**config.mk**
```make
export PLATFORM = ihp-sg13g2
export DESIGN_NAME = mux_4
export DESIGN_NICKNAME = d
export VERILOG_FILES = /design/src/rtl/mux_4.sv
export SDC_FILE = /design/constraint.sdc
export NUM_CORES = 1
export LEC_CHECK = 0
export ABC_AREA = 1
export CORE_AREA = 22 22 85 88
export DETAILED_ROUTE_END_ITERATION = 16
export DIE_AREA = 0 0 107 110
export DONT_BUFFER_PORTS = 1
export PLACE_DENSITY = 0.46
export SYNTH_ARGS = -nofsm -noshare
export SYNTH_HDL_FRONTEND = slang
export SYNTH_SLANG_ARGS = --single-unit
```
**constraint.sdc**
```tcl
create_clock -name clk -period 1 [get_ports clk]
set_input_delay 0.1 -clock clk [delete_from_list [all_inputs] [get_ports clk]]
set_output_delay 0.1 -clock clk [all_outputs]
set_load 0.02 [all_outputs]
```
**src/rtl/mux_4.sv**
```systemverilog
// Four-way WIDTH-bit selector with a zero-latency combinational output plus a
// registered side channel: registered result, registered select, select-change counter.
module mux_4 #(
    parameter int WIDTH = 2,
    parameter int CNT_W = 8
) (
    input  logic [WIDTH-1:0] in0,
    input  logic [WIDTH-1:0] in1,
    input  logic [WIDTH-1:0] in2,
    input  logic [WIDTH-1:0] in3,
    input  logic [1:0]       sel,
    output logic [WIDTH-1:0] mux_out,
    input  logic             clk,
    input  logic             rst,
    output logic [WIDTH-1:0] mux_out_q,
    output logic [1:0]       sel_q,
    output logic [CNT_W-1:0] sel_chg_cnt
);

    logic [WIDTH-1:0] mux_out_d;
    logic [1:0]       sel_d;
    logic [CNT_W-1:0] cnt_d;
    logic [CNT_W-1:0] cnt_q;

    always_comb begin
        // NOTE: defaults first keep this latch-free; a sel holding X/Z matches no
        // item and falls to the default, so it reads as code 00 with zero data.
        mux_out = '0;
        sel_d   = 2'b00;
        case (sel)
            2'b00: begin mux_out = in0; sel_d = 2'b00; end
            2'b01: begin mux_out = in1; sel_d = 2'b01; end
            2'b10: begin mux_out = in2; sel_d = 2'b10; end
            2'b11: begin mux_out = in3; sel_d = 2'b11; end
            default: begin mux_out = '0; sel_d = 2'b00; end
        endcase

        mux_out_d = mux_out;
        cnt_d     = cnt_q;
        if ((sel_d != sel_q) && (cnt_q != {CNT_W{1'b1}}))
            cnt_d = cnt_q + CNT_W'(1);
    end

    // NOTE: non-blocking assignments for all state so every flop samples pre-edge values.
    always_ff @(posedge clk) begin
        if (rst) begin
            mux_out_q <= '0;
            sel_q     <= 2'b00;
            cnt_q     <= '0;
        end else begin
            mux_out_q <= mux_out_d;
            sel_q     <= sel_d;
            cnt_q     <= cnt_d;
        end
    end

    assign sel_chg_cnt = cnt_q;

endmodule

```
==> results of run 1 <==
-- power groups by stage --
stage	sequential (mW)	combinational (mW)	clock, mW
after floorplan	0.705	0.0527	0
after global placement	0.695	0.0883	0
after detailed placement	0.695	0.0883	0
after CTS	0.680	0.0942	0.188
after global routing	0.681	0.108	0.197
final	0.681	0.0959	0.173
-- kinds of logic after synthesis --
kind of cell,share of synthesized area [%]
DFF,49.70
and+or+nand+nor,29.30
buffers and inverters,5.522
xor gates and xnor gates,6.135
AOI/OAI and AO/OA,8.736
other,0.6135
-- final timing paths --
path,start,endpoint,cells past startpoint
hold reg to reg,sel_chg_cnt[5]$_SDFFE_PP0P_,sel_chg_cnt[5]$_SDFFE_PP0P_,2
setup reg to reg,sel_chg_cnt[0]$_SDFFE_PP0P_,sel_chg_cnt[3]$_SDFFE_PP0P_,7
setup / recovery,sel_chg_cnt[0]$_SDFFE_PP0P_,sel_chg_cnt[3]$_SDFFE_PP0P_,7
hold / removal,sel[1],sel_q[1]$_SDFF_PP0_,2
-- cell type report --
class / instances / area share (%)
Timing Repair Buffer: 17 / 9.091
Sequential cell: 12 / 40.29
Tie cell: 12 / 5.897
Multi-Input combinational cell: 57 / 37.96
Inverter: 12 / 4.423
Clock buffer: 4 / 2.334
-- state kept, by name, summed over array words and instances (netlist names) --
register,cells
sel_chg_cnt,8
mux_out_q,2
sel_q,2
-- cell usage after synthesis, drive strengths merged --
library cell   n  area [µm²]
dfrbpq        12       587.9
a21oi          9       81.65
xor2           1       14.52
xnor2          4       58.06
nor2b          2       18.14
a22oi          2       21.70
and2           1       9.072
tiehi          1       7.258
nand3          6       54.43
nor2          10       72.58
inv           12       65.32
nand2         18       137.9
nand4          2       21.77
nor3           2       32.66
-- critical path: cells and delay by family, from the launching register on --
kind,cells,cell delay (ns)
compound gates,1,0.06
buf+inv,1,0.13
flops,1,0.21
simple gates,5,0.46
-- stage by stage --
step	util (%)	total power, mW	worst slack (ns)	cells	cell area (µm²)
after global placement	33.81	0.7836	0.05836	106	1366
after global routing	36.55	0.9860	-0.02695	114	1477
after CTS	35.07	0.9626	0.003664	111	1417
after floorplan	-	0.7581	-0.03985	93	1270
after detailed placement	33.81	0.7837	0.04190	106	1366
final	36.55	0.9508	0.01506	114	1477
-- routing by layer --
| layer | global-route usage (%) | part of all wire [%] |
|---|---|---|
| Metal5 | 0 | 0 |
| Metal2 | 7.190 | 51 |
| Metal3 | 4.809 | 48 |
| Metal4 | 0 | 1.3 |
-- timing repair --
| action | CTS | global route |
|---|---|---|
| resized for setup | 0 | 9 |
| hold endpoints to repair | 8 | 0 |
| hold buffers | 1 | 0 |
| setup endpoints to repair | 0 | 8 |
| setup buffers | 0 | 3 |
==> results.rst, run 1 <==
.. list-table::
   :header-rows: 1

   * - Metric
     - Value
   * - Combinational share of power
     - 10.1%
   * - Clock-pin slew on the worst setup and hold paths
     - 0.07 ns
   * - Most used cell along the critical path
     - sg13g2_nand2_2
   * - Top Ports
     - 26
   * - Pre-Repair DR Iteration Count
     - 2
   * - Total CTS buffers
     - 3
   * - Area overhead of the layout relative to synthesis
     - 24.85%
   * - Number of global-route vias before repair
     - 552
   * - Number of vias per cell after detailed routing
     - 4.877
   * - Number of well taps
     - 0
   * - Net total in the final layout
     - approximately 130
   * - Register bit total from synthesis
     - 12
   * - Area taken by multi-input logic gates
     - ~560 µm²
   * - Total Wirelength
     - 2.425 mm
   * - Clk network pwr share
     - a little under a fifth
   * - Fill cell total of the finished layout
     - 289
   * - Average size of a mapped cell
     - 14.43 µm²
   * - Fraction of layout cells with a size suffix above 1
     - 18.42%
   * - Total track usage
     - 2.938%
   * - I/O Buffers
     - 0
   * - Highest-count cells in the layout ignoring fill and taps
     - sg13g2_buf_1, sg13g2_nand2_1, sg13g2_inv_1, sg13g2_tiehi, sg13g2_nor2_1
   * - Leakage dissipation
     - 159.5 nW
   * - Pins over their fanout limit
     - 0
   * - Number of hold-slack violations in the final timing report
     - 0
   * - Vias post-DR
     - 556
   * - Max Clock Skew
     - 0.002124 ns
   * - Maximum number of pins on one net before global-route repair
     - 9
   * - Global-route wire length before repair
     - 3.636 mm
   * - Least-Margin Pin Slew
     - about 0.23 ns
   * - Kind of critical path
     - reg -> reg
   * - Crit path time final
     - between 0.9 and 1 ns
   * - Number of distinct standard cells referenced by the synthesized netlist
     - 15
   * - Area used by sequential logic in the layout
     - roughly 600 µm²
   * - Outcome
     - finished clean
   * - Metal3 wire len
     - 1.153 mm
   * - Reg2reg setup slack
     - around 0.015 ns
   * - Internal power
     - 0.7723 mW
   * - Floorplan die height
     - 110 µm
   * - Total grt overflow
     - 0
   * - Die Outline Area
     - 11770 µm²
   * - TritonCTS clock tree
     - done
   * - Final routed wire length divided by cell count
     - 21.27 µm
   * - Count of synthesis-stage warnings from yosys
     - 1
   * - Placeable Area
     - 4041 µm²
   * - Number of cells produced by synthesis
     - 82
   * - Min-Delay Path Class
     - in -> reg
   * - Seq/Total Area, Yosys
     - 49.70%
   * - Final number of setup-violating endpoints
     - 0
   * - Cell breakdown of the critical path
     - nand2_2 > nor3_2 > nand4_1 > buf_2 > nand2_2 > nand2_2 > a21oi_2
   * - Clock H-tree levels
     - 1
   * - Required time of the critical path
     - 1.05 ns
   * - Number of rows in the core area
     - 17
   * - Worst slew margin relative to its limit
     - 90.79%
   * - Peak fanout along the critical path
     - 6
   * - Net switching fraction of the power
     - 18.75%
   * - Starting density of the core
     - 29.28%
   * - DRC violations left
     - 0
   * - Power Density
     - 643.7 nW/µm²
   * - Number of max-cap violations
     - 0
   * - Element type at the critical path start
     - flip-flop
   * - Data arrival time of the critical path
     - 1.03 ns
   * - Max Fclk
     - 1015 MHz
   * - Pins over their slew limit
     - 0
   * - DR WL Metal4
     - between 30 and 40 µm
   * - Post-Syn Area
     - about 1200 µm²
   * - Die Width
     - 107 µm
   * - DRC marker count from the first detailed-route iteration
     - 17
   * - Routed Metal2 length
     - around 1.2 mm
   * - Detail Placement HPWL
     - 2.006 mm
   * - Setup TNS Final
     - 0 ns
   * - Number of antenna violations at the first check in global routing
     - 0
   * - Root cell of the clock tree
     - sg13g2_buf_2
   * - Worst path max stage delay
     - between 0.2 and 0.25 ns
   * - Unrepaired setup endpoints after global routing
     - true
   * - Seq pwr share
     - 71.7%
   * - Number of antenna-violating nets in the routed design
     - 0
   * - Period utilization
     - between 90% and 100%
   * - Clock insertion delay at the later pin of the skew report
     - around 0.17 ns
   * - Commonest non-fill, non-tap cell in the layout
     - sg13g2_buf_1
   * - Net switching power
     - 0.1783 mW
   * - Clock tree buffer depth
     - 2
   * - Slowest cell on the critical path
     - sg13g2_dfrbpq_2
   * - Crit path capture type
     - flip-flop
   * - Hold slack final
     - 0.02960 ns
   * - Final Wtd Congestion
     - approximately 0.55
   * - Worst IR drop on VDD
     - 5.302 mV
   * - Antenna diodes
     - 0
   * - Number of sinks handled by clock tree synthesis
     - 12
Note: power is estimated with default switching activity, not from simulation.
==> run 2: changes to the inputs <==
Settings changed: CORE_AREA 22 22 85 88 to 18 18 81 84, DIE_AREA 0 0 107 110 to 0 0 99 102.
==> run 2 against run 1 <==
Compared with the run above:
- first-iteration DRC count grew to 2.6 times the previous value
- hold slack improved by 0.0058 ns
- register-to-register slack about the same
- worst setup slack better by 0.015 ns
- clock-buffer cell count stayed put
- sequential cell count unchanged
- clock skew grew 0.0044 ns
- fmax increased by 1.5%
- critical endpoint is now sel_chg_cnt[2]$_SDFFE_PP0P_
- largest cell class unchanged
==> results.rst, run 2 (synthesized netlist as in run 1, its figures left out) <==
.. list-table::
   :header-rows: 1

   * - Metric
     - Value
   * - Outcome
     - finished clean (unchanged)
   * - Floorplan die height
     - 102 µm (was 110 µm)
   * - Data arrival time of the critical path
     - 1.02 ns (was 1.03 ns)
   * - Number of vias per cell after detailed routing
     - 4.772 (was 4.877)
   * - Net switching power
     - 0.1786 mW (was 0.1783 mW)
   * - Fill cell total of the finished layout
     - 286 (was 289)
   * - DRC marker count from the first detailed-route iteration
     - 45 (was 17)
   * - Number of antenna-violating nets in the routed design
     - 0 (unchanged)
   * - DRC violations left
     - 0 (unchanged)
   * - Required time of the critical path
     - 1.04 ns (was 1.05 ns)
   * - Internal power
     - 0.7755 mW (was 0.7723 mW)
   * - Number of global-route vias before repair
     - 559 (was 552)
   * - Total CTS buffers
     - 3 (unchanged)
   * - Fraction of Metal2 tracks used by global routing
     - 9.121% (was 7.190%)
   * - Metal4 GRT Util
     - 0% (unchanged)
   * - Minimum setup slack in the final design
     - 0.02989 ns (was 0.01506 ns)
   * - Vias post-DR
     - 544 (was 556)
   * - Die Outline Area
     - 10100 µm² (was 11770 µm²)
   * - End of the worst hold path
     - sel_q[0]$_SDFF_PP0_ (was sel_q[1]$_SDFF_PP0_)
   * - Antenna diodes
     - 0 (unchanged)
   * - Seq pwr share
     - 71.4% (was 71.7%)
   * - Clock tree buffer depth
     - 2 (unchanged)
   * - Number of well taps
     - 0 (unchanged)
   * - Worst r2r src
     - sel_chg_cnt[0]$_SDFFE_PP0P_ (unchanged)
   * - Clk network pwr share
     - 17.9% (was 18.2%)
   * - Placeable Area
     - 4010 µm² (was 4041 µm²)
   * - Crit path capture type
     - flip-flop (unchanged)
   * - Clock H-tree levels
     - 1 (unchanged)
   * - Kind of critical path
     - reg -> reg (unchanged)
   * - Final Cell Area
     - 1497 µm² (was 1477 µm²)
   * - Unrepaired setup endpoints after global routing
     - true (unchanged)
   * - Number of hold-slack violations in the final timing report
     - 0 (unchanged)
   * - Global Route Metal3 Usage
     - 5.314% (was 4.809%)
   * - GRT Max-Usage Layer
     - Metal2 (unchanged)
   * - Fraction of layout cells with a size suffix above 1
     - 22.81% (was 18.42%)
   * - Min-Delay Path Class
     - in -> reg (unchanged)
   * - Net total in the final layout
     - 127 (unchanged)
   * - Least-Margin Pin Slew
     - 0.2229 ns (was 0.2308 ns)
   * - Flip-flop count of the largest register after layout
     - 8 (unchanged)
   * - Number of rows in the core area
     - 17 (unchanged)
   * - Commonest non-fill, non-tap cell in the layout
     - sg13g2_buf_1 (unchanged)
   * - Total Wirelength
     - 2.301 mm (was 2.425 mm)
   * - Crit path time final
     - 0.9701 ns (was 0.9849 ns)
   * - Clock-pin slew on the worst setup and hold paths
     - 0.06 ns (was 0.07 ns)
   * - Clock insertion delay at the later pin of the skew report
     - 0.17 ns (about the same)
   * - Pre-Repair DR Iteration Count
     - 4 (was 2)
   * - Pre-CTS WS
     - 0.04327 ns (was 0.04190 ns)
   * - Starting density of the core
     - 29.50% (was 29.28%)
   * - Worst Hold Launch
     - sel[0] (was sel[1])
   * - Number of placed instances, taps included
     - 107 (was 106)
   * - Slowest cell on the critical path
     - sg13g2_dfrbpq_2 (unchanged)
   * - Final routed wire length divided by cell count
     - 20.18 µm (was 21.27 µm)
   * - Top Ports
     - 26 (unchanged)
   * - Total grt overflow
     - 0 (unchanged)
   * - I/O Buffers
     - 0 (unchanged)
   * - TritonCTS clock tree
     - done (unchanged)
   * - Die Width
     - 99 µm (was 107 µm)
   * - Maximum number of pins on one net before global-route repair
     - 9 (unchanged)
   * - Post-route insts no fill
     - 114 (unchanged)
   * - Cell area reported after detailed placement
     - 1374 µm² (was 1366 µm²)
   * - Pins over their slew limit
     - 0 (unchanged)
   * - Power Density
     - 637.5 nW/µm² (was 643.7 nW/µm²)
   * - Max Clock Skew
     - 0.006495 ns (was 0.002124 ns)
   * - Number of antenna violations at the first check in global routing
     - 0 (unchanged)
   * - Cell breakdown of the critical path
     - nand2_2 > nor3_2 > nand4_1 > buf_2 > nand2_2 > nand2_2 > a21oi_2 (unchanged)
   * - Combinational share of power
     - 10.7% (was 10.1%)
   * - Setup TNS Final
     - 0 ns (unchanged)
   * - Period utilization
     - 97.01% (was 98.49%)
   * - Endpoint of the worst register-to-register path
     - sel_chg_cnt[2]$_SDFFE_PP0P_ (was sel_chg_cnt[3]$_SDFFE_PP0P_)
   * - Detail Placement HPWL
     - 1.946 mm (was 2.006 mm)
   * - Pins over their fanout limit
     - 0 (unchanged)
   * - Highest-count cells in the layout ignoring fill and taps
     - sg13g2_buf_1, sg13g2_inv_1, sg13g2_tiehi, sg13g2_nand2_1, sg13g2_nand2_2 (was sg13g2_buf_1, sg13g2_nand2_1, sg13g2_inv_1, sg13g2_tiehi, sg13g2_nor2_1)
   * - Area overhead of the layout relative to synthesis
     - 26.53% (was 24.85%)
   * - Number of instances on the worst hold path
     - 2 (unchanged)
   * - Cells on worst reg2reg path
     - 7 (unchanged)
   * - Element type at the critical path start
     - flip-flop (unchanged)
   * - Worst path max stage delay
     - 0.20 ns (was 0.21 ns)
   * - Reg2reg setup slack
     - 0.03 ns (was 0.02 ns)
   * - Total track usage
     - 3.515% (was 2.938%)
   * - Global-route wire length before repair
     - 3.765 mm (was 3.636 mm)
   * - Core utilization of the finished layout
     - 37.33% (was 36.55%)
   * - Most used cell along the critical path
     - sg13g2_nand2_2 (unchanged)
   * - Worst slew margin relative to its limit
     - 91.11% (was 90.79%)
   * - Leakage dissipation
     - 156.7 nW (was 159.5 nW)
   * - Max Fclk
     - 1031 MHz (was 1015 MHz)
   * - Net switching fraction of the power
     - 18.71% (was 18.75%)
   * - Final number of setup-violating endpoints
     - 0 (unchanged)
   * - Final Wtd Congestion
     - 0.5443 (was 0.5469)
   * - Number of max-cap violations
     - 0 (unchanged)
   * - Number of sinks handled by clock tree synthesis
     - 12 (unchanged)
   * - Root cell of the clock tree
     - sg13g2_buf_2 (unchanged)
   * - Worst IR drop on VDD
     - 7.013 mV (was 5.302 mV)
   * - Peak fanout along the critical path
     - 7 (was 6)
-- run 2: changes by cell type in the layout (fill, tap and decap cells not counted) --
cell and change:
sg13g2_nand2_1 -3, sg13g2_a21oi_2 +1, sg13g2_nor2_1 -1, sg13g2_nand2_2 +3, sg13g2_nor2_2 +1, sg13g2_a21oi_1 -1
-- run 2: repair_timing --
| item | CTS | global route |
|---|---|---|
| setup buffers | 0 | 2 |
| resized for setup | 0 | 14 |
| hold endpoints to repair | 8 | 0 |
| setup endpoints to repair | 0 | 8 |
| hold buffers | 1 | 0 |
-- run 2: per-layer routing --
metal | share of wire [%] | routed length [µm] | up-vias
Metal4 | 0.65 | 15 | 0
Metal1 | - | - | 326
Metal2 | 56 | 1296 | 214
Metal3 | 43 | 989 | 4
Metal5 | 0 | 0 | -
-- run 2: how the worst max path moves through the flow --
stage                                     start                          end  cells past startpoint
floorplan           sel_chg_cnt[1]$_SDFFE_PP0P_  sel_chg_cnt[4]$_SDFFE_PP0P_                      6
global placement    sel_chg_cnt[1]$_SDFFE_PP0P_  sel_chg_cnt[2]$_SDFFE_PP0P_                      7
detailed placement  sel_chg_cnt[3]$_SDFFE_PP0P_  sel_chg_cnt[3]$_SDFFE_PP0P_                      7
CTS                 sel_chg_cnt[3]$_SDFFE_PP0P_  sel_chg_cnt[3]$_SDFFE_PP0P_                      7
global route        sel_chg_cnt[0]$_SDFFE_PP0P_  sel_chg_cnt[7]$_SDFFE_PP0P_                      9
finish              sel_chg_cnt[0]$_SDFFE_PP0P_  sel_chg_cnt[2]$_SDFFE_PP0P_                      7
-- run 2: through the flow --
step / total power, mW / hold slack, ns
2_1_floorplan: 0.7581 / 0.1527
3_3_place_gp: 0.7847 / 0.1596
3_5_place_dp: 0.7847 / 0.1585
4_1_cts: 0.9583 / 0.03303
5_1_grt: 0.9956 / 0.03218
6_report: 0.9542 / 0.03545
-- run 2: layout make-up --
type,instances,area [µm²],area share [%]
flip-flops and latches,12,595.1,39.76
tie cells,12,87.09,5.818
multi-input cells,57,580.6,38.79
clock buffers,4,34.47,2.303
inverters,12,65.32,4.364
repair buffers,17,134.3,8.970
-- run 2: critical path, delay by kind of cell, from the launching register on --
kind            cells  cell delay [ns]
compound gates      1             0.06
buf+inv             1             0.13
simple gates        5             0.47
flops               1             0.20
-- run 2: power by group through the flow --
stage | clock network [mW] | logic (mW) | registers (mW)
floorplan | 0 | 0.0527 | 0.705
global placement | 0 | 0.0896 | 0.695
detailed placement | 0 | 0.0895 | 0.695
CTS | 0.182 | 0.0954 | 0.681
global route | 0.198 | 0.117 | 0.680
finish | 0.170 | 0.102 | 0.682
==> run 3: changes to the inputs <==
--- a/config.mk
+++ b/config.mk
@@ -13,2 +13,3 @@
 export PLACE_DENSITY = 0.46
+export SKIP_CTS_REPAIR_TIMING = 1
 export SYNTH_ARGS = -nofsm -noshare
==> constraint.sdc (replaced) <==
create_clock -name clk -period 1 [get_ports clk]
set_input_delay 0.15 -clock clk [delete_from_list [all_inputs] [get_ports clk]]
set_output_delay 0.15 -clock clk [all_outputs]
set_load 0.02 [all_outputs]
==> run 3 against run 2 <==
Compared with the run above:
- sequential cell count stayed put
- register-to-register slack about the same
- non-clock buffer count decreased by 2
- sequential power about the same
- final cell count down 1.8%
- hold slack got worse by 0.017 ns
==> results.rst, run 3 (synthesized netlist as in run 1, its figures left out) <==
.. list-table::
   :header-rows: 1

   * - Metric
     - Value
   * - Number of max-cap violations
     - 0 (unchanged)
   * - Commonest non-fill, non-tap cell in the layout
     - sg13g2_buf_1 (unchanged)
   * - Most used cell along the critical path
     - sg13g2_nand2_2 (unchanged)
   * - Delay-heaviest family, CP
     - simple AND/OR/NAND/NOR gates (unchanged)
   * - Worst r2r src
     - sel_chg_cnt[0]$_SDFFE_PP0P_ (unchanged)
   * - Min-Delay Path Class
     - in -> reg (unchanged)
   * - Worst slew margin relative to its limit
     - 92.82% (was 91.11%)
   * - Crit path capture type
     - flip-flop (unchanged)
   * - I/O Buffers
     - 0 (unchanged)
   * - Endpoint of the worst register-to-register path
     - sel_chg_cnt[2]$_SDFFE_PP0P_ (unchanged)
   * - Worst path max stage delay
     - 0.20 ns (about the same)
   * - Design Power
     - 0.9428 mW (was 0.9542 mW)
   * - Total track usage
     - 3.484% (was 3.515%)
   * - Vias post-DR
     - 541 (was 544)
   * - Reg2reg setup slack
     - 0.03 ns (about the same)
   * - Highest-count cells in the layout ignoring fill and taps
     - sg13g2_buf_1, sg13g2_inv_1, sg13g2_tiehi, sg13g2_nand2_1 (was sg13g2_buf_1, sg13g2_inv_1, sg13g2_tiehi, sg13g2_nand2_1, sg13g2_nand2_2)
   * - Least-Margin Pin Slew
     - 0.1800 ns (was 0.2229 ns)
   * - Pins over their slew limit
     - 0 (unchanged)
   * - Die Width
     - 99 µm (unchanged)
   * - Crit path time final
     - 0.9734 ns (was 0.9701 ns)
   * - Internal power
     - 0.7720 mW (was 0.7755 mW)
   * - Number of well taps
     - 0 (unchanged)
   * - Floorplan die height
     - 102 µm (unchanged)
   * - Net total in the final layout
     - 125 (was 127)
   * - Max Fclk
     - 1027 MHz (was 1031 MHz)
   * - Flip-flop count of the largest register after layout
     - 8 (unchanged)
   * - Clk network pwr share
     - 17.9% (about the same)
   * - Total grt overflow
     - 0 (unchanged)
   * - Worst Hold Launch
     - rst (was sel[0])
   * - Fill cell total of the finished layout
     - 290 (was 286)
   * - Max Clock Skew
     - 0.006003 ns (was 0.006495 ns)
   * - Placeable Area
     - 4010 µm² (unchanged)
   * - Number of instances on the worst hold path
     - 1 (was 2)
   * - Clock H-tree levels
     - 1 (unchanged)
   * - Maximum number of pins on one net before global-route repair
     - 10 (was 9)
   * - Starting density of the core
     - 29.50% (unchanged)
   * - Element type at the critical path start
     - flip-flop (unchanged)
   * - Final routed wire length divided by cell count
     - 20.22 µm (was 20.18 µm)
   * - Worst IR drop on VDD
     - 6.988 mV (was 7.013 mV)
   * - Antenna diodes
     - 0 (unchanged)
   * - DRC marker count from the first detailed-route iteration
     - 45 (unchanged)
   * - Pins over their fanout limit
     - 0 (unchanged)
   * - Outcome
     - finished clean (unchanged)
   * - Pre-Repair DR Iteration Count
     - 4 (unchanged)
   * - Leakage dissipation
     - 157.9 nW (was 156.7 nW)
   * - Number of antenna-violating nets in the routed design
     - 0 (unchanged)
   * - Top Ports
     - 26 (unchanged)
   * - Clock insertion delay at the later pin of the skew report
     - 0.17 ns (about the same)
   * - Period utilization
     - 97.34% (was 97.01%)
   * - Slowest cell on the critical path
     - sg13g2_dfrbpq_2 (unchanged)
   * - Net switching power
     - 0.1706 mW (was 0.1786 mW)
   * - Buffers plus inverters on the worst setup path
     - 1 (unchanged)
   * - Final Wtd Congestion
     - 0.5443 (unchanged)
   * - Unrepaired setup endpoints after global routing
     - true (unchanged)
   * - Detail Placement HPWL
     - 1.946 mm (unchanged)
   * - Seq pwr share
     - 72.3% (was 71.4%)
   * - Clock-pin slew on the worst setup and hold paths
     - 0.07 ns (was 0.06 ns)
   * - Post-route insts no fill
     - 112 (was 114)
   * - Number of global-route vias before repair
     - 559 (unchanged)
   * - Cells on worst reg2reg path
     - 7 (unchanged)
   * - Cell breakdown of the critical path
     - nand2_2 > nor3_2 > nand4_1 > buf_2 > nand2_2 > nand2_2 > a21oi_2 (unchanged)
   * - Kind of critical path
     - reg -> reg (unchanged)
   * - End of the worst hold path
     - sel_chg_cnt[4]$_SDFFE_PP0P_ (was sel_q[0]$_SDFF_PP0_)
   * - Net switching fraction of the power
     - 18.10% (was 18.71%)
   * - Total Wirelength
     - 2.265 mm (was 2.301 mm)
   * - DRC violations left
     - 0 (unchanged)
   * - Fraction of layout cells with a size suffix above 1
     - 20.54% (was 22.81%)
   * - Global-route wire length before repair
     - 3.736 mm (was 3.765 mm)
   * - Number of antenna violations at the first check in global routing
     - 0 (unchanged)
   * - Number of placed instances, taps included
     - 107 (unchanged)
   * - Root cell of the clock tree
     - sg13g2_buf_2 (unchanged)
   * - Number of rows in the core area
     - 17 (unchanged)
   * - Area overhead of the layout relative to synthesis
     - 23.47% (was 26.53%)
   * - Number of sinks handled by clock tree synthesis
     - 12 (unchanged)
   * - Required time of the critical path
     - 1.05 ns (was 1.04 ns)
   * - Clock tree buffer depth
     - 2 (unchanged)
   * - Power Density
     - 645.5 nW/µm² (was 637.5 nW/µm²)
   * - Total CTS buffers
     - 3 (unchanged)
   * - Data arrival time of the critical path
     - 1.02 ns (about the same)
   * - Final number of setup-violating endpoints
     - 0 (unchanged)
   * - Number of hold-slack violations in the final timing report
     - 0 (unchanged)
   * - Peak fanout along the critical path
     - 7 (unchanged)
   * - Number of vias per cell after detailed routing
     - 4.830 (was 4.772)
   * - TritonCTS clock tree
     - done (unchanged)
   * - Die Outline Area
     - 10100 µm² (unchanged)
   * - Combinational share of power
     - 9.8% (was 10.7%)
## run 3: cell count changes in the layout (fill, tap and decap cells not counted)
cell                  change
sg13g2_nand2_1            +2
sg13g2_nand2_2            -2
sg13g2_a21oi_1            +1
sg13g2_a21oi_2            -1
sg13g2_buf_1              -1
sg13g2_dlygate4sd3_1      -1
## run 3: area by class of cell
class / instances / area (µm²) / share of cell area [%]
tie cells: 12 / 87.09 / 5.963
clock buffers: 4 / 34.47 / 2.360
inverters: 12 / 65.32 / 4.472
multi-input cells: 57 / 567.9 / 38.88
repair buffers: 15 / 110.7 / 7.578
flip-flops and latches: 12 / 595.1 / 40.75
## run 3: power groups by stage
stage | Sequential [mW] | Combinational (mW) | Clock [mW]
6_report | 0.682 | 0.0921 | 0.169
5_1_grt | 0.680 | 0.106 | 0.198
4_1_cts | 0.681 | 0.0900 | 0.182
3_5_place_dp | 0.695 | 0.0895 | 0
3_3_place_gp | 0.695 | 0.0896 | 0
2_1_floorplan | 0.705 | 0.0527 | 0
## run 3: routing by layer
layer / wire length (µm) / global-route usage (%)
Metal2: 1279 / 9.074
Metal3: 973 / 5.240
Metal4: 12 / 0
Metal5: 0 / 0
## run 3: how the worst max path moves through the flow
stage	from	to	slack (ns)	depth (start not counted)
6_report	sel_chg_cnt[0]$_SDFFE_PP0P_	sel_chg_cnt[2]$_SDFFE_PP0P_	0.03	7
5_1_grt	sel_chg_cnt[0]$_SDFFE_PP0P_	sel_chg_cnt[1]$_SDFFE_PP0P_	-0.05	7
2_1_floorplan	sel_chg_cnt[1]$_SDFFE_PP0P_	sel_chg_cnt[4]$_SDFFE_PP0P_	-0.04	6
4_1_cts	sel_chg_cnt[3]$_SDFFE_PP0P_	sel_chg_cnt[3]$_SDFFE_PP0P_	0.02	7
3_3_place_gp	sel_chg_cnt[1]$_SDFFE_PP0P_	sel_chg_cnt[2]$_SDFFE_PP0P_	0.06	7
3_5_place_dp	sel_chg_cnt[3]$_SDFFE_PP0P_	sel_chg_cnt[3]$_SDFFE_PP0P_	0.04	7
## run 3: through the flow
stage / TNS (ns) / worst slack [ns] / util (%) / cell area (µm²) / hold WS, ns
5_1_grt: -0.2523 / -0.04827 / 36.43 / 1461 / 0.001125
4_1_cts: 0 / 0.01862 / 35.11 / 1408 / 0.01106
3_5_place_dp: 0 / 0.04327 / 34.25 / 1374 / 0.2085
3_3_place_gp: 0 / 0.06115 / 34.25 / 1374 / 0.2096
2_1_floorplan: -0.1501 / -0.03985 / - / 1270 / 0.2027
6_report: 0 / 0.02661 / 36.43 / 1461 / 0.01866
